The PDK used here is IHP SG13G2 with a modified .lib file: the timing, capacitance and power values were changed, while the .lef, .gds and wire RC files are unchanged. All results below are for the modified .lib, and differ from what the original PDK gives.

File: config.mk
export PLATFORM = ihp-sg13g2
export DESIGN_NAME = adc_scan_ctrl
export DESIGN_NICKNAME = d
export VERILOG_FILES = /design/src/rtl/adc_pkg.sv /design/src/rtl/adc_sclk_gen.sv /design/src/rtl/adc_scan_ctrl.sv
export SDC_FILE = /design/constraint.sdc
export NUM_CORES = 1
export LEC_CHECK = 0
export BUFFER_PORTS_ARGS = -buffer_cell sg13g2_buf_2
export CAP_MARGIN = 40
export CORE_UTILIZATION = 49
export CTS_CLUSTER_DIAMETER = 30
export CTS_CLUSTER_SIZE = 5
export DETAILED_ROUTE_END_ITERATION = 16
export LIB_FILES = /design/modified/sg13g2_stdcell_typ_1p20V_25C.lib
export PLACE_DENSITY = 0.88
export SYNTH_ARGS = -nofsm -noshare
export SYNTH_HDL_FRONTEND = slang
export SYNTH_SLANG_ARGS = --single-unit
File: constraint.sdc
create_clock -name clk -period 1.6 [get_ports clk]
set_input_delay 0.08 -clock clk [delete_from_list [all_inputs] [get_ports clk]]
set_output_delay 0.08 -clock clk [all_outputs]
set_load 0.05 [all_outputs]
File: src/rtl/adc_pkg.sv
// rtl/adc_pkg.sv - shared types, constants and helpers for the ADC scan controller
package adc_pkg;

    typedef enum logic [1:0] {
        S_IDLE,
        S_SETUP,
        S_SHIFT,
        S_GAP
    } adc_state_e;

    localparam int CTRL_BITS   = 8;
    localparam int READ_BITS   = 16;
    localparam int FRAME_SCLKS = 24;

    function automatic logic [7:0] ctrl_byte(input logic [2:0] sel, input logic [3:0] lsb);
        return {1'b1, sel, lsb};
    endfunction

    // Returns {wrap, channel}: lowest enabled channel above cur, or the lowest enabled one with wrap=1.
    function automatic logic [3:0] next_ch(input logic [7:0] mask, input logic [2:0] cur);
        logic       found;
        logic [2:0] ch;
        found = 1'b0;
        ch    = 3'd0;
        for (int i = 7; i >= 0; i--) begin
            if (mask[i] && (i > int'(cur))) begin
                ch    = i[2:0];
                found = 1'b1;
            end
        end
        if (!found) begin
            for (int i = 7; i >= 0; i--) begin
                if (mask[i]) ch = i[2:0];
            end
        end
        return {~found, ch};
    endfunction

endpackage

File: src/rtl/adc_sclk_gen.sv
// rtl/adc_sclk_gen.sv - SCLK divider with rise/fall strobes and rising-edge counter
module adc_sclk_gen
    import adc_pkg::*;
#(
    parameter int CLK_DIV = 4
) (
    input  logic       clk,
    input  logic       rst,
    input  logic       en,
    input  logic       clr,
    output logic       sclk,
    output logic       rise,
    output logic       fall,
    output logic [4:0] sclk_cnt
);

    localparam int DIV_W = (CLK_DIV > 1) ? $clog2(CLK_DIV) : 1;

    logic [DIV_W-1:0] div_cnt;
    logic             term;

    // Strobes mark the clk edge on which sclk toggles.
    assign term = en && (div_cnt == DIV_W'(CLK_DIV - 1));
    assign rise = term && !sclk;
    assign fall = term && sclk;

    always_ff @(posedge clk or negedge rst) begin
        if (!rst) begin
            div_cnt  <= '0;
            sclk     <= 1'b0;
            sclk_cnt <= '0;
        end else if (clr) begin
            div_cnt  <= '0;
            sclk     <= 1'b0;
            sclk_cnt <= '0;
        end else if (en) begin
            if (term) begin
                div_cnt <= '0;
                sclk    <= ~sclk;
                if (!sclk && (sclk_cnt != 5'(FRAME_SCLKS))) sclk_cnt <= sclk_cnt + 5'd1;
            end else begin
                div_cnt <= div_cnt + DIV_W'(1);
            end
        end
    end

endmodule

File: src/rtl/adc_scan_ctrl.sv
// rtl/adc_scan_ctrl.sv - masked multi-channel scan controller for a serial SPI ADC
module adc_scan_ctrl
    import adc_pkg::*;
#(
    parameter int          NUM_CH   = 3,
    parameter int          RES_W    = 12,
    parameter int          CLK_DIV  = 4,
    parameter int          CS_GAP   = 2,
    parameter logic [3:0]  CTRL_LSB = 4'b1111
) (
    input  logic                 clk,
    input  logic                 rst,
    input  logic                 start,
    input  logic                 stop,
    input  logic                 single_shot,
    input  logic [NUM_CH-1:0]    ch_mask,
    output logic                 busy,
    output logic                 cs_n,
    output logic                 sclk,
    output logic                 din,
    input  logic                 dout,
    output logic [15:0]          sample_data,
    output logic [2:0]           sample_ch,
    output logic                 sample_valid,
    output logic                 scan_done,
    output logic [NUM_CH*16-1:0] adc_values
);

    localparam int TMR_MAX = (CLK_DIV > CS_GAP) ? CLK_DIV : CS_GAP;
    localparam int TMR_W   = $clog2(TMR_MAX + 1);

    adc_state_e        state;
    logic [TMR_W-1:0]  tmr;
    logic [2:0]        ch;
    logic [NUM_CH-1:0] mask_l;
    logic              single_l;
    logic              stop_seen;
    logic [15:0]       capture;
    logic [3:0]        nxt;
    logic [3:0]        first;
    logic [7:0]        ctrl_sh;
    logic [15:0]       res;
    logic              rise;
    logic              fall;
    logic [4:0]        sclk_cnt;
    logic              stop_eff;

    adc_sclk_gen #(.CLK_DIV(CLK_DIV)) u_sclk (
        .clk      (clk),
        .rst      (rst),
        .en       (state == S_SHIFT),
        .clr      (state != S_SHIFT),
        .sclk     (sclk),
        .rise     (rise),
        .fall     (fall),
        .sclk_cnt (sclk_cnt)
    );

    always_comb begin
        nxt      = next_ch(8'(mask_l), ch);
        first    = next_ch(8'(ch_mask), 3'd7);
        // After falling edge k the control bit 7-k is on bit 7; past the byte it shifts to 0.
        ctrl_sh  = ctrl_byte(ch, CTRL_LSB) << sclk_cnt;
        res      = 16'(capture >> (READ_BITS - RES_W));
        stop_eff = stop_seen | stop;
    end

    always_ff @(posedge clk or negedge rst) begin
        if (!rst) begin
            state        <= S_IDLE;
            tmr          <= '0;
            ch           <= '0;
            mask_l       <= '0;
            single_l     <= 1'b0;
            stop_seen    <= 1'b0;
            capture      <= '0;
            busy         <= 1'b0;
            cs_n         <= 1'b1;
            din          <= 1'b0;
            sample_data  <= '0;
            sample_ch    <= '0;
            sample_valid <= 1'b0;
            scan_done    <= 1'b0;
            adc_values   <= '0;
        end else begin
            sample_valid <= 1'b0;
            scan_done    <= 1'b0;
            case (state)
                S_IDLE: begin
                    stop_seen <= 1'b0;
                    if (start && !stop && (|ch_mask)) begin
                        mask_l   <= ch_mask;
                        single_l <= single_shot;
                        ch       <= first[2:0];
                        busy     <= 1'b1;
                        cs_n     <= 1'b0;
                        din      <= 1'b1;
                        tmr      <= TMR_W'(CLK_DIV - 1);
                        state    <= S_SETUP;
                    end
                end
                S_SETUP: begin
                    if (stop) stop_seen <= 1'b1;
                    if (tmr == '0) state <= S_SHIFT;
                    else           tmr   <= tmr - TMR_W'(1);
                end
                S_SHIFT: begin
                    if (stop) stop_seen <= 1'b1;
                    if (rise && (sclk_cnt >= 5'(CTRL_BITS))) capture <= {capture[14:0], dout};
                    if (fall) begin
                        din <= ctrl_sh[7];
                        if (sclk_cnt == 5'(FRAME_SCLKS)) begin
                            cs_n         <= 1'b1;
                            din          <= 1'b0;
                            sample_valid <= 1'b1;
                            sample_ch    <= ch;
                            sample_data  <= res;
                            for (int i = 0; i < NUM_CH; i++) begin
                                if (ch == 3'(i)) adc_values[16*i +: 16] <= res;
                            end
                            tmr       <= TMR_W'(CS_GAP - 1);
                            scan_done <= nxt[3] && (CS_GAP == 1);
                            state     <= S_GAP;
                        end
                    end
                end
                S_GAP: begin
                    if (stop) stop_seen <= 1'b1;
                    // Registered strobe: raise it one cycle early so it lands on the last gap cycle.
                    if (tmr == TMR_W'(1)) scan_done <= nxt[3];
                    if (tmr == '0) begin
                        if (stop_eff || (nxt[3] && single_l)) begin
                            busy  <= 1'b0;
                            state <= S_IDLE;
                        end else begin
                            ch    <= nxt[2:0];
                            cs_n  <= 1'b0;
                            din   <= 1'b1;
                            tmr   <= TMR_W'(CLK_DIV - 1);
                            state <= S_SETUP;
                        end
                    end else begin
                        tmr <= tmr - TMR_W'(1);
                    end
                end
                default: state <= S_IDLE;
            endcase
        end
    end

endmodule

File: ihp-sg13g2_excerpts/config.mk
# Some lines of ihp-sg13g2/config.mk
# A value set with ?= is a default, which the design's own settings replace.
export DONT_USE_CELLS += \
sg13g2_lgcp_1 \
sg13g2_sighold \
sg13g2_slgcp_1 \
sg13g2_dfrbp_2
export MIN_ROUTING_LAYER    ?= Metal2
export MAX_ROUTING_LAYER    ?= Metal5
File: ihp-sg13g2_excerpts/tech.lef
# Some lines of ihp-sg13g2/lef/sg13g2_tech.lef
LAYER Metal2
  TYPE ROUTING ;
  DIRECTION VERTICAL ;
  PITCH 0.48 ;
  WIDTH 0.20 ;
END Metal2
LAYER Metal3
  TYPE ROUTING ;
  DIRECTION HORIZONTAL ;
  PITCH 0.42 ;
  WIDTH 0.20 ;
END Metal3
LAYER Metal4
  TYPE ROUTING ;
  DIRECTION VERTICAL ;
  PITCH 0.48 ;
  WIDTH 0.20 ;
END Metal4
LAYER Metal5
  TYPE ROUTING ;
  DIRECTION HORIZONTAL ;
  PITCH 0.42 ;
  WIDTH 0.20 ;
END Metal5
# Some lines of ihp-sg13g2/lef/sg13g2_stdcell.lef
SITE CoreSite
  CLASS CORE ;
  SIZE 0.48 BY 3.78 ;
END CoreSite
File: ihp-sg13g2_excerpts/setRC.tcl
# Some lines of ihp-sg13g2/setRC.tcl
# kohm/um and pF/um, for estimates until the routed wires are extracted.
set_layer_rc -layer Metal2 -resistance 2.53519E-03 -capacitance 1.69121E-04
set_layer_rc -layer Metal3 -resistance 1.54329E-03 -capacitance 1.82832E-04
set_layer_rc -layer Metal4 -resistance 6.31424E-04 -capacitance 1.66454E-04
set_layer_rc -layer Metal5 -resistance 6.84051E-04 -capacitance 8.57431E-05
set_wire_rc -signal -resistance 2.07259E-03 -capacitance 1.73072E-04
set_wire_rc -clock -resistance 2.48603E-03 -capacitance 1.44812E-04
File: ihp-sg13g2_excerpts/modified/cells.lib
/* modified .lib (not the original values) */
/* Excerpt of the modified library that the flow read. Cells: for some kinds of gate, the type with
   the most total area after synthesis. Some cells of the worst setup path after synthesis are
   included. Some of that path's arcs have their delay table, with only the index points near the
   path's slews and loads. Where several tables fit an arc's edges, the slowest sets its delay;
   tables that set no delay on this path are left out. The other tables are samples, cut to their
   first index points. Other cells, attributes and tables are omitted. */
/* /design/modified/sg13g2_stdcell_typ_1p20V_25C.lib (modified) */
library (sg13g2_stdcell_typ_1p20V_25C) {
  delay_model : table_lookup;
  capacitive_load_unit (1,pf);
  leakage_power_unit : "1pW";
  time_unit : "1ns";
  voltage_unit : "1V";
  nom_voltage : 1.2;
  power_lut_template (POWER_7x7ds1) {
    variable_1 : input_transition_time;
    variable_2 : total_output_net_capacitance;
  }
  lu_table_template (TIMING_DELAY_7x7ds1) {
    variable_1 : input_net_transition;
    variable_2 : total_output_net_capacitance;
  }
  power_lut_template (passive_POWER_7x1ds1) {
    variable_1 : input_transition_time;
  }
  cell (sg13g2_a21oi_1) {
    area : 9.072;
    cell_leakage_power : 223.23;
    pin (Y) {
      direction : "output";
      function : "!((A1*A2)+B1)";
      max_capacitance : 0.3;
      timing () {
        related_pin : "A1";
        timing_sense : negative_unate;
        timing_type : combinational;
        cell_rise (TIMING_DELAY_7x7ds1) {
          index_1 ("0.0186, 0.0966");
          index_2 ("0.001, 0.0234, 0.039");
          values ( \
            "0.0839693, 0.319878, 0.481037", \
            "0.13004, 0.37798, 0.539898" \
          );
        }
      }
    }
    pin (A1) {
      direction : "input";
      capacitance : 0.00322489;
      rise_capacitance : 0.00319493;
      fall_capacitance : 0.00325485;
    }
    pin (A2) {
      direction : "input";
      capacitance : 0.00326295;
      rise_capacitance : 0.00331253;
      fall_capacitance : 0.00321338;
    }
    pin (B1) {
      direction : "input";
      capacitance : 0.00307977;
      rise_capacitance : 0.00315522;
      fall_capacitance : 0.00300434;
    }
  }
  cell (sg13g2_and3_1) {
    area : 12.7008;
    cell_leakage_power : 309.457;
    pin (X) {
      direction : "output";
      function : "(A*B*C)";
      max_capacitance : 0.3;
      timing () {
        related_pin : "A";
        timing_sense : positive_unate;
        timing_type : combinational;
        cell_rise (TIMING_DELAY_7x7ds1) {
          index_1 ("0.174, 0.3294");
          index_2 ("0.001, 0.0234, 0.039");
          values ( \
            "0.199892, 0.307053, 0.368149", \
            "0.246267, 0.356624, 0.417835" \
          );
        }
      }
    }
    pin (A) {
      direction : "input";
      capacitance : 0.00207929;
      rise_capacitance : 0.00207345;
      fall_capacitance : 0.00208512;
    }
    pin (B) {
      direction : "input";
      capacitance : 0.00206182;
      rise_capacitance : 0.00209635;
      fall_capacitance : 0.00202728;
    }
    pin (C) {
      direction : "input";
      capacitance : 0.00206843;
      rise_capacitance : 0.00211282;
      fall_capacitance : 0.00202405;
    }
  }
  cell (sg13g2_buf_1) {
    area : 7.2576;
    cell_leakage_power : 222.84;
    pin (X) {
      direction : "output";
      function : "A";
      max_capacitance : 0.3;
      internal_power () {
        related_pin : "A";
        rise_power (POWER_7x7ds1) {
          index_1 ("0.0186, 0.0966, 0.174");
          index_2 ("0.001, 0.0234");
          values ( \
            "0.00651444, 0.00698184", \
            "0.00620508, 0.00658819", \
            "0.00624839, 0.00652943" \
          );
        }
      }
    }
    pin (A) {
      direction : "input";
      capacitance : 0.00194652;
      rise_capacitance : 0.00197175;
      fall_capacitance : 0.00192128;
    }
  }
  cell (sg13g2_buf_8) {
    area : 23.5872;
    pin (X) {
      direction : "output";
      function : "A";
      max_capacitance : 2.4;
      timing () {
        related_pin : "A";
        timing_sense : positive_unate;
        timing_type : combinational;
        cell_rise (TIMING_DELAY_7x7ds1) {
          index_1 ("0.174, 0.3294, 0.6408");
          index_2 ("0.001, 0.1872, 0.312");
          values ( \
            "0.140748, 0.231165, 0.283077", \
            "0.183074, 0.278802, 0.330294", \
            "0.241432, 0.348531, 0.399187" \
          );
        }
      }
    }
    pin (A) {
      direction : "input";
      capacitance : 0.00736657;
      rise_capacitance : 0.00748961;
      fall_capacitance : 0.00724354;
    }
  }
  cell (sg13g2_dfrbpq_1) {
    area : 48.9888;
    cell_leakage_power : 1036.35;
    pin (Q) {
      direction : "output";
      function : "IQ";
      max_capacitance : 0.3;
      timing () {
        related_pin : "CLK";
        timing_sense : non_unate;
        timing_type : rising_edge;
        cell_rise (TIMING_DELAY_7x7ds1) {
          index_1 ("0.0186, 0.0966, 0.174");
          index_2 ("0.039, 0.0648, 0.108");
          values ( \
            "0.267521, 0.340109, 0.460847", \
            "0.306165, 0.378392, 0.49921", \
            "0.331958, 0.404174, 0.524954" \
          );
        }
      }
    }
    pin (CLK) {
      direction : "input";
      capacitance : 0.00310204;
      rise_capacitance : 0.00332567;
      fall_capacitance : 0.00284114;
      internal_power () {
        rise_power (passive_POWER_7x1ds1) {
          index_1 ("0.0186, 0.0966");
          values ( \
            "0.0138085, 0.0133256" \
          );
        }
      }
    }
    pin (D) {
      direction : "input";
      capacitance : 0.00158997;
      rise_capacitance : 0.00157867;
      fall_capacitance : 0.00160129;
    }
    pin (RESET_B) {
      direction : "input";
      capacitance : 0.00569706;
      rise_capacitance : 0.00570818;
      fall_capacitance : 0.00568779;
    }
    ff (IQ,IQN) {
      clear : "RESET_B'";
      clocked_on : "CLK";
      next_state : "D";
    }
  }
  cell (sg13g2_inv_1) {
    area : 5.4432;
    cell_leakage_power : 81.9042;
    pin (Y) {
      direction : "output";
      function : "!(A)";
      max_capacitance : 0.3;
      timing () {
        related_pin : "A";
        timing_sense : negative_unate;
        timing_type : combinational;
        cell_rise (TIMING_DELAY_7x7ds1) {
          index_1 ("0.0186, 0.0966, 0.174");
          index_2 ("0.001, 0.0234, 0.039");
          values ( \
            "0.0292019, 0.120554, 0.181955", \
            "0.0565634, 0.180878, 0.244726", \
            "0.0702322, 0.228663, 0.299957" \
          );
        }
      }
    }
    pin (A) {
      direction : "input";
      capacitance : 0.00321154;
      rise_capacitance : 0.0032695;
      fall_capacitance : 0.0031536;
    }
  }
  cell (sg13g2_mux2_1) {
    area : 18.144;
    cell_leakage_power : 564.116;
    pin (X) {
      direction : "output";
      function : "(!S*A0)+(S*A1)";
      max_capacitance : 0.3;
      timing () {
        related_pin : "S";
        timing_sense : negative_unate;
        timing_type : combinational;
        when : "(A0 * !A1)";
        cell_fall (TIMING_DELAY_7x7ds1) {
          index_1 ("0.0186, 0.0966");
          index_2 ("0.001, 0.0234");
          values ( \
            "0.184347, 0.27223", \
            "0.228749, 0.316536" \
          );
        }
      }
      internal_power () {
        related_pin : "S";
        rise_power (POWER_7x7ds1) {
          index_1 ("0.0186, 0.0966");
          index_2 ("0.001, 0.0234, 0.039");
          values ( \
            "0.00971214, 0.0101194, 0.0101488", \
            "0.00961441, 0.010001, 0.0100635" \
          );
        }
      }
    }
    pin (A0) {
      direction : "input";
      capacitance : 0.00283616;
      rise_capacitance : 0.00287947;
      fall_capacitance : 0.00279284;
    }
    pin (A1) {
      direction : "input";
      capacitance : 0.0029423;
      rise_capacitance : 0.00298544;
      fall_capacitance : 0.00289917;
    }
    pin (S) {
      direction : "input";
      capacitance : 0.00515132;
      rise_capacitance : 0.00519852;
      fall_capacitance : 0.00510411;
    }
  }
  cell (sg13g2_nand2_1) {
    area : 7.2576;
    cell_leakage_power : 96.6823;
    pin (Y) {
      direction : "output";
      function : "!(A*B)";
      max_capacitance : 0.3;
    }
    pin (A) {
      direction : "input";
      capacitance : 0.0031168;
      rise_capacitance : 0.00316185;
      fall_capacitance : 0.00307176;
    }
    pin (B) {
      direction : "input";
      capacitance : 0.00321637;
      rise_capacitance : 0.00334371;
      fall_capacitance : 0.00308902;
    }
  }
  cell (sg13g2_nand3_1) {
    area : 9.072;
    pin (Y) {
      direction : "output";
      function : "!(A*B*C)";
      max_capacitance : 0.3;
      timing () {
        related_pin : "C";
        timing_sense : negative_unate;
        timing_type : combinational;
        cell_fall (TIMING_DELAY_7x7ds1) {
          index_1 ("0.0186, 0.0966");
          index_2 ("0.001, 0.0234, 0.039");
          values ( \
            "0.078297, 0.263743, 0.391057", \
            "0.113563, 0.306555, 0.434552" \
          );
        }
      }
    }
    pin (A) {
      direction : "input";
      capacitance : 0.00311015;
      rise_capacitance : 0.003149;
      fall_capacitance : 0.0030713;
    }
    pin (B) {
      direction : "input";
      capacitance : 0.00325025;
      rise_capacitance : 0.0033641;
      fall_capacitance : 0.0031364;
    }
    pin (C) {
      direction : "input";
      capacitance : 0.0032175;
      rise_capacitance : 0.00334827;
      fall_capacitance : 0.00308674;
    }
  }
  cell (sg13g2_nor2_1) {
    area : 7.2576;
    cell_leakage_power : 114.434;
    pin (Y) {
      direction : "output";
      function : "!(A+B)";
      max_capacitance : 0.3;
    }
    pin (A) {
      direction : "input";
      capacitance : 0.00352719;
      rise_capacitance : 0.00349413;
      fall_capacitance : 0.00356025;
    }
    pin (B) {
      direction : "input";
      capacitance : 0.00338611;
      rise_capacitance : 0.00347161;
      fall_capacitance : 0.00330059;
    }
  }
  cell (sg13g2_nor3_2) {
    area : 16.3296;
    pin (Y) {
      direction : "output";
      function : "!(A+B+C)";
      max_capacitance : 0.6;
      timing () {
        related_pin : "C";
        timing_sense : negative_unate;
        timing_type : combinational;
        cell_rise (TIMING_DELAY_7x7ds1) {
          index_1 ("0.0186, 0.0966");
          index_2 ("0.001, 0.0468");
          values ( \
            "0.0634281, 0.347331", \
            "0.0952525, 0.387489" \
          );
        }
      }
    }
    pin (A) {
      direction : "input";
      capacitance : 0.00668124;
      rise_capacitance : 0.00660494;
      fall_capacitance : 0.00675755;
    }
    pin (B) {
      direction : "input";
      capacitance : 0.00667209;
      rise_capacitance : 0.00667017;
      fall_capacitance : 0.00667399;
    }
    pin (C) {
      direction : "input";
      capacitance : 0.00646335;
      rise_capacitance : 0.00666205;
      fall_capacitance : 0.00626463;
    }
  }
  cell (sg13g2_o21ai_1) {
    area : 9.072;
    cell_leakage_power : 173.497;
    pin (Y) {
      direction : "output";
      function : "!((A1+A2)*B1)";
      max_capacitance : 0.3;
      timing () {
        related_pin : "A1";
        timing_sense : negative_unate;
        timing_type : combinational;
        cell_rise (TIMING_DELAY_7x7ds1) {
          index_1 ("0.0186, 0.0966, 0.174");
          index_2 ("0.001, 0.0234");
          values ( \
            "0.0761993, 0.254935", \
            "0.108697, 0.291876", \
            "0.129828, 0.323492" \
          );
        }
      }
    }
    pin (A1) {
      direction : "input";
      capacitance : 0.00364127;
      rise_capacitance : 0.00374131;
      fall_capacitance : 0.00354123;
    }
    pin (A2) {
      direction : "input";
      capacitance : 0.00360785;
      rise_capacitance : 0.00380974;
      fall_capacitance : 0.00340595;
    }
    pin (B1) {
      direction : "input";
      capacitance : 0.0034664;
      rise_capacitance : 0.00356359;
      fall_capacitance : 0.00336921;
    }
  }
  cell (sg13g2_or2_1) {
    area : 9.072;
    cell_leakage_power : 163.151;
    pin (X) {
      direction : "output";
      function : "(A+B)";
      max_capacitance : 0.3;
      timing () {
        related_pin : "B";
        timing_sense : positive_unate;
        timing_type : combinational;
        cell_fall (TIMING_DELAY_7x7ds1) {
          index_1 ("0.0186, 0.0966");
          index_2 ("0.001, 0.0234, 0.039");
          values ( \
            "0.164291, 0.288018, 0.356503", \
            "0.225336, 0.350716, 0.419822" \
          );
        }
      }
    }
    pin (A) {
      direction : "input";
      capacitance : 0.00222187;
      rise_capacitance : 0.00221337;
      fall_capacitance : 0.00223037;
    }
    pin (B) {
      direction : "input";
      capacitance : 0.00206741;
      rise_capacitance : 0.00211406;
      fall_capacitance : 0.00202074;
    }
  }
  cell (sg13g2_tielo) {
    area : 7.2576;
    cell_leakage_power : 108.754;
    pin (L_LO) {
      direction : "output";
      function : "0";
    }
  }
  cell (sg13g2_xnor2_1) {
    area : 14.5152;
    cell_leakage_power : 385.639;
    pin (Y) {
      direction : "output";
      function : "!(A^B)";
      max_capacitance : 0.3;
      timing () {
        related_pin : "A";
        timing_sense : non_unate;
        timing_type : combinational;
        cell_rise (TIMING_DELAY_7x7ds1) {
          index_1 ("0.0186, 0.0966, 0.174");
          index_2 ("0.001, 0.0234");
          values ( \
            "0.0636434, 0.218106", \
            "0.0958672, 0.255742", \
            "0.115885, 0.288249" \
          );
        }
      }
    }
    pin (A) {
      direction : "input";
      capacitance : 0.00466609;
      rise_capacitance : 0.00469363;
      fall_capacitance : 0.00463854;
    }
    pin (B) {
      direction : "input";
      capacitance : 0.0042233;
      rise_capacitance : 0.00424098;
      fall_capacitance : 0.00420562;
    }
  }
}
The following results are with the modified .lib, not the original.
; Word-level counts from Yosys, hierarchy flattened
; Index checks and enable logic that the tools add are counted.
[totals]
reg_bits = 93
rom_bits = 0
elab_cells = 148
out_inout_bits = 73
mem_bits_rw = 0
latch_bits = 0
n_memories = 0
in_bits = 9
[classes]
mux = 61
div_mod_pow = 0
shifts = 1
reduce_logical = 37
add_sub_neg = 3
multipliers = 0
eq_ne = 20
bitwise = 3
magnitude_cmp = 3
[op_table]
columns = operator, count
row1 = 3-bit 2-to-1 mux, 15
row2 = 1-bit 2-to-1 mux, 24
row3 = 2-bit 2-to-1 mux, 11
row4 = 5-bit 2-to-1 mux, 4
row5 = 4-bit AND reduction, 5
row6 = "2-bit inequality test, second input constant", 9
row7 = 5-bit AND reduction, 3
row8 = 3-bit one-hot mux with 4 select lines, 1
row9 = 1-bit logical AND, 10
row10 = 2-bit one-hot mux with 4 select lines, 1
row11 = 2-bit nonzero test, 4
row12 = 8-bit by 5-bit << shifter with 8-bit output, 1
row13 = "2-bit == test, second input constant", 3
row14 = "3-bit by 1-bit == test with 1-bit output, second input constant", 2
row15 = 3-bit logical NOT, 2
row16 = 1-bit one-hot mux with 3 select lines, 2
row17 = 3-bit one-hot mux with 2 select lines, 1
row18 = 2-bit AND reduction, 3
row19 = 3-bit AND reduction, 2
row20 = 6-bit AND reduction, 1
row21 = 3-bit OR reduction, 2
row22 = "5-bit by 1-bit adder with 5-bit output, second input constant", 1
row23 = "5-bit == test, second input constant", 1
row24 = "5-bit by 4-bit >= comparator with 1-bit output, second input constant", 1
row25 = other kinds (16), 19

; Logic depth before layout (Yosys ltp)
[logic_depth]
depth_word = 11
depth_mapped = 8
mapped_depth_nobuf = 5

; Modules after synthesis
; From an unflattened synthesis, not the netlist that was laid out.
[unflattened]
hier_cells = 307
hier_area_um2 = 7105.1
[modules_own_cells]
columns = mod, area_per_inst_um2, n_inst, seq_area_each_um2, cells_per_inst
row1 = adc_scan_ctrl, 6386.6, 1, 4066.1, 265
row2 = adc_sclk_gen, 718.5, 1, 391.9, 42

; Worst setup path after synthesis
; No wires, ideal clock.
[synth_path]
path_type = register -> register
from = reg u_sclk.sclk
to = reg adc_values[16]
arrival_ps = 1674
path_buffers = 2
required_ps = 1471
setup_slack_ps = -203
path_stages_with_launch = 8
cell_sequence = dfrbpq_1 > and3_1 > nand3_1 > or2_1 > buf_4 > nor3_2 > buf_8 > mux2_1
[synth_via]
elab_chain_cells = 2
[synth_lines]
columns = element, line_no
row1 = start: declaration, adc_sclk_gen.sv:11  ; output logic sclk,
row2 = start signal: assignment, adc_sclk_gen.sv:39  ; sclk <= ~sclk;
row3 = 1-bit logical AND, adc_sclk_gen.sv:25  ; assign fall = term && sclk;
row4 = 4-bit AND reduction (no source line), n/a
row5 = end signal: indexed assignment, adc_scan_ctrl.sv:119  ; if (ch == 3'(i)) adc_values[16*i +: 16] <= res;
row6 = end: declaration, adc_scan_ctrl.sv:26  ; output logic [NUM_CH*16-1:0] adc_values
; No other way between the ends.
; A chain may end at the register's enable or synchronous reset.

; Final worst setup path
[layout_path]
from = reg u_sclk.sclk_cnt[2]
to = reg adc_values[18]
[layout_via]
elab_chain_cells = 2
[layout_lines]
columns = element, line_no
row1 = start: declaration, adc_sclk_gen.sv:14  ; output logic [4:0] sclk_cnt
row2 = start signal: assignment, adc_sclk_gen.sv:40  ; if (!sclk && (sclk_cnt != 5'(FRAME_SCLKS))) sclk_cnt <= sclk_cnt + 5'd1;
row3 = 5-bit == test, adc_scan_ctrl.sv:112  ; if (sclk_cnt == 5'(FRAME_SCLKS)) begin
row4 = 4-bit AND reduction (no source line), n/a
; No other way between the ends.

; Cells and area after synthesis, for the excerpt's cell types
[synth_cells_by_type]
columns = cell_type, count, area_um2
row1 = dfrbpq_1, 91, 4458.0
row2 = mux2_1, 71, 1288.2
row3 = buf_1, 21, 152.4
row4 = nor2_1, 20, 145.2
row5 = o21ai_1, 16, 145.2
row6 = nand2_1, 13, 94.3
row7 = buf_8, 3, 70.8
row8 = nor3_2, 4, 65.3
row9 = a21oi_1, 7, 63.5
row10 = xnor2_1, 4, 58.1
row11 = inv_1, 10, 54.4
row12 = and3_1, 3, 38.1
row13 = nand3_1, 4, 36.3
row14 = or2_1, 3, 27.2
row15 = tielo, 1, 7.3
row16 = types not in the excerpt (15), 31, 333.8
row17 = all cells, 302, 7038.0

; Worst setup path after synthesis, arc by arc
; No wires, ideal clock.
[synth_path_start]
path_type = register -> register
launch_clock_arrival_ns = 0.0000
[synth_arcs]
columns = cell_type, pins, edges, input_transition_ns, fanout, load_cap_pF, cell_delay_ns
row1 = dfrbpq_1, CLK to Q, rise to rise, 0.0000, 4, 0.0577, 0.3109
row2 = and3_1, A to X, rise to rise, 0.2428, 3, 0.0101, 0.2644
row3 = nand3_1, C to Y, rise to fall, 0.0886, 1, 0.0020, 0.1187
row4 = or2_1, B to X, fall to fall, 0.0788, 2, 0.0093, 0.2578
row5 = buf_4, A to X, fall to fall, 0.0899, 10, 0.0463, 0.1529
row6 = nor3_2, C to Y, fall to rise, 0.0606, 3, 0.0179, 0.1869
row7 = buf_8, A to X, rise to rise, 0.2081, 10, 0.0520, 0.1751
row8 = mux2_1, S to X, rise to fall, 0.0556, 1, 0.0016, 0.2078
[synth_path_end]
arrival_ns = 1.6744
required_ns = 1.4709
setup_slack_ns = -0.2035

The following results are with the modified .lib, not the original.
==> parameters.txt <==
Parameter                              Value

Routing
  Metal2 layer wirelength in the final routing ... 6.55 mm
  Detailed Route WL ... 12.0 mm
  Number of violations reported at the end of detailed-routing iteration 0 ... 129
  Post-route DRC ... 0
  Wire length on Metal3 ... 5.17 mm
  Via density ... 5.69
  Wirelength per Cell ... 26.5 um
  Via Count ... 2,577
  Routed wl Metal4 ... 294 um
  ANT nets after route ... 0
  Detailed-router iteration count before antenna repair ... 4

Floorplanning
  Tapcells inserted ... 0
  Initial cell density of the core ... 50.3%
  Std-Cell Rows ... 31
  Chip Width ... 155 um
  Vert. Die Dim ... 155 um
  Num ports ... 82
  Placeable core region ... 14,000 um2
  Die area ... 24,000 um2

Yosys
  Area of the mapped netlist ... 7040 um2
  Mean Syn Cell Area ... 23.3 um2
  Yosys warnings ... 1
  Number of distinct library cell variants in the gate-level netlist after synthesis ... 30
  FF+latch count, synth ... 91
  Syn Inst Count ... 302
  Sequential share of the synthesized area ... 63.3%

Outcome
  Violated checks ... max-fanout violations, negative setup slack
  Outcome ... finished with violations

Pwr
  Worst supply voltage drop on vdd ... 6630 uV
  Pwr Density ... 762 nW/um2
  Total power consumption of the routed design ... 6590 uW
  Leakage power figure ... 0.761 uW

STA
  Endpoints failing hold ... 0
  Endpoints failing setup ... 1
  Shortest clock period the worst path allows after layout ... 1.60 ns
  Maximum achievable frequency ... 625 MHz
  Pins over their fanout limit ... 1
  Slew at the pin with the worst max-slew slack ... 0.308 ns
  Worst slew margin relative to its limit ... 87.7%
  Final count of pins violating max slew ... 0
  Worst Slack Setup Final ... -0.000225 ns
  Final worst hold slack ... 0.266 ns
  Unrepaired setup endpoints after global routing ... true
  Clock Skews ... 0.00547 ns
  Share of the clock period used by the worst path ... 100%

Critical path
  WP data arrival ... 1.86 ns
  Worst path slowest cell ... sg13g2_or2_2
  Crit. path cell count ... 6
  Required time at the worst-slack endpoint ... 1.86 ns
  Delay of the slowest cell on the worst path ... 0.35 ns
  Register-to-Register Path Depth ... 6
  Most frequent cell on the critical path ... sg13g2_nor3_2
  Critical path type ... register to register
  Critical path's top delay family ... simple AND/OR/NAND/NOR gates
  Worst-path fanout max ... 5
  Worst Path Buf+Inv ... 1
  Capturing element type of the critical path ... register
  Cells traversed along the worst timing path ... nor3_2 -> nand3_1 -> or2_2 -> nor3_2 -> buf_2 -> mux2_1
  Startpoint kind of the worst setup timing path ... register
  Setup slack of the most critical reg-to-reg path ... -0.0002 ns
  Reg-to-Reg End ... adc_values[18]
  Worst reg2reg path startpoint ... u_sclk.sclk_cnt[2]

Final layout
  Area added between synthesis and finish ... 22.8%
  Ant diodes ... 0
  Fraction of layout instances using a drive strength above 1 ... 23.8%
  Total Nets Final ... 449
  Fill cells ... 664
  Final cell count without fillers ... 453
  Core Util, Final ... 61.7%

CTS
  Clock tree from TritonCTS ... done
  Clock transition at the registers of the reported paths ... 0.04 ns
  Maximum level of the CTS H-tree ... 4
  Bufs on Longest Clock Path ... 2
  Clock network latency to the later pin of the worst-skew pair ... 0.38 ns
  Total number of clock tree sinks ... 91
  CTS Root Buffer Type ... sg13g2_buf_4
  CTS Buf Count ... 17

Global routing
  Overall overflow remaining after global route ... 0
  Pin count of the biggest net entering global routing ... 17
  Via count of the first global-routing pass ... 2,729
  Overall track demand over capacity in global routing ... 7.00%
  Number of antenna violations at the first check in global routing ... 0
  First-pass GRT wire length ... 18.7 mm

Hold path
  Worst Hold Depth ... 4
  Classification of the worst-slack hold path ... primary input to register
  Worst min-delay path startpoint ... start
  Worst Hold End ... cs_n

Place
  Global placer's final weighted congestion ... 0.506
  Placed Cells ... 409
  Half-perimeter wire length after detailed placement ... 9.20 mm
  Port Buf Inserts ... 64

Flow run
  Maximum Capacitance Violations ... 0
## worst max-delay path by stage
stage / from / end / slack (ns)
3_3_place_gp: u_sclk.div_cnt[1] / adc_values[19] / -0.15
3_5_place_dp: u_sclk.sclk_cnt[1] / adc_values[16] / -0.16
5_1_grt: u_sclk.sclk_cnt[2] / adc_values[18] / -0.11
2_1_floorplan: u_sclk.sclk / adc_values[16] / -0.1
4_1_cts: u_sclk.sclk / adc_values[16] / -0.04
6_report: u_sclk.sclk_cnt[2] / adc_values[18] / -0.0002
## cells in the mapped netlist
master / n / area share, %
sg13g2_inv_1: 10 / 0.77
sg13g2_nor2b_1: 3 / 0.39
sg13g2_nand2b_2: 1 / 0.21
sg13g2_buf_8: 3 / 1.0
sg13g2_or4_1: 1 / 0.21
sg13g2_buf_2: 5 / 0.64
sg13g2_or3_1: 1 / 0.18
sg13g2_nand3_1: 4 / 0.52
sg13g2_xnor2_1: 4 / 0.82
sg13g2_and2_1: 3 / 0.39
sg13g2_or2_1: 3 / 0.39
sg13g2_tielo: 1 / 0.10
sg13g2_o21ai_1: 16 / 2.1
sg13g2_and3_1: 3 / 0.54
sg13g2_buf_4: 1 / 0.21
sg13g2_a22oi_1: 1 / 0.15
sg13g2_nor4_1: 3 / 0.46
sg13g2_nand2_1: 13 / 1.3
sg13g2_nand4_1: 2 / 0.31
sg13g2_nor3_2: 4 / 0.93
sg13g2_nand2b_1: 2 / 0.26
sg13g2_nor3_1: 3 / 0.39
sg13g2_dfrbpq_1: 91 / 63
sg13g2_nor2_1: 20 / 2.1
sg13g2_buf_1: 21 / 2.2
sg13g2_mux2_1: 71 / 18
sg13g2_a21o_1: 1 / 0.18
sg13g2_xor2_1: 2 / 0.41
sg13g2_nand3b_1: 2 / 0.36
sg13g2_a21oi_1: 7 / 0.90
## state kept, by name, indices dropped and copies added (netlist names), 2 cells and up
signal           flops
sample_data         12
u_sclk.div_cnt       2
state                2
mask_l               3
ch                   2
capture             16
tmr                  3
u_sclk.sclk_cnt      5
adc_values          36
sample_ch            2
## what timing repair did
action                                  in CTS  in global routing
endpoints found under the setup margin      36                 51
endpoints found under the hold margin        9                  0
pin swaps                                    4                  6
resized for setup                           10                  8
setup buffers                                4                  3
hold buffers                                 7                  0
## area by class of cell
cell class	instances	area (um2)	area share, %
Clock buffer	32	537	6.21
Inverter	10	54.4	0.630
Timing Repair Buffer	133	1220	14.1
Tie cell	17	123	1.43
Sequential cell	91	4460	51.6
Multi-Input combinational cell	170	2250	26.0
## through the flow
| stage | cell area, um2 | setup WS (ns) | TNS, ns |
|---|---|---|---|
| 3_3_place_gp | 7880 | -0.146 | -1.34 |
| 6_report | 8640 | -0.000225 | -0.000225 |
| 3_5_place_dp | 7880 | -0.160 | -1.70 |
| 5_1_grt | 8640 | -0.109 | -3.08 |
| 2_1_floorplan | 7160 | -0.0976 | -1.36 |
| 4_1_cts | 8580 | -0.0413 | -0.392 |
## logic make-up (layout without fill, tap and decap cells)
family,after synthesis,after routing,synth area share [%]
compound gates,25,25,3.30
simple gates,68,68,8.92
mux,71,71,18.3
buf+inv,40,175,4.80
other cells,1,17,0.103
flops,91,91,63.3
xor+xnor,6,6,1.24
## worst min-delay path: cells and delay by family
family / cells / cell delay [ns]
buf+inv: 1 / 0.07
simple gates: 2 / 0.35
compound gates: 1 / 0.10
## routing by layer
metal | vias to the layer above | share of wire, % | track usage (%)
Metal5 | - | 0 | 0
Metal4 | 0 | 2.4 | 0
Metal3 | 40 | 43 | 10.8
Metal2 | 1164 | 54 | 18.0
Metal1 | 1373 | - | -
## power by group
part	switching (uW)	total (uW)	internal (uW)
clock network	586	1650	1070
logic	420	681	260
registers	105	4250	4150
## placed cells by master (no fill, tap or decap), drive strengths merged, types with 4 or more instances in the layout
cell type and count:
a21oi 7, nor2 20, dlygate4sd3 7, buf 158
o21ai 16, xnor2 4, nand2 13, nand3 4
mux2 71, inv 10, dfrbpq 91, nor3 7
tielo 17
(Power assumes the default switching activity.)
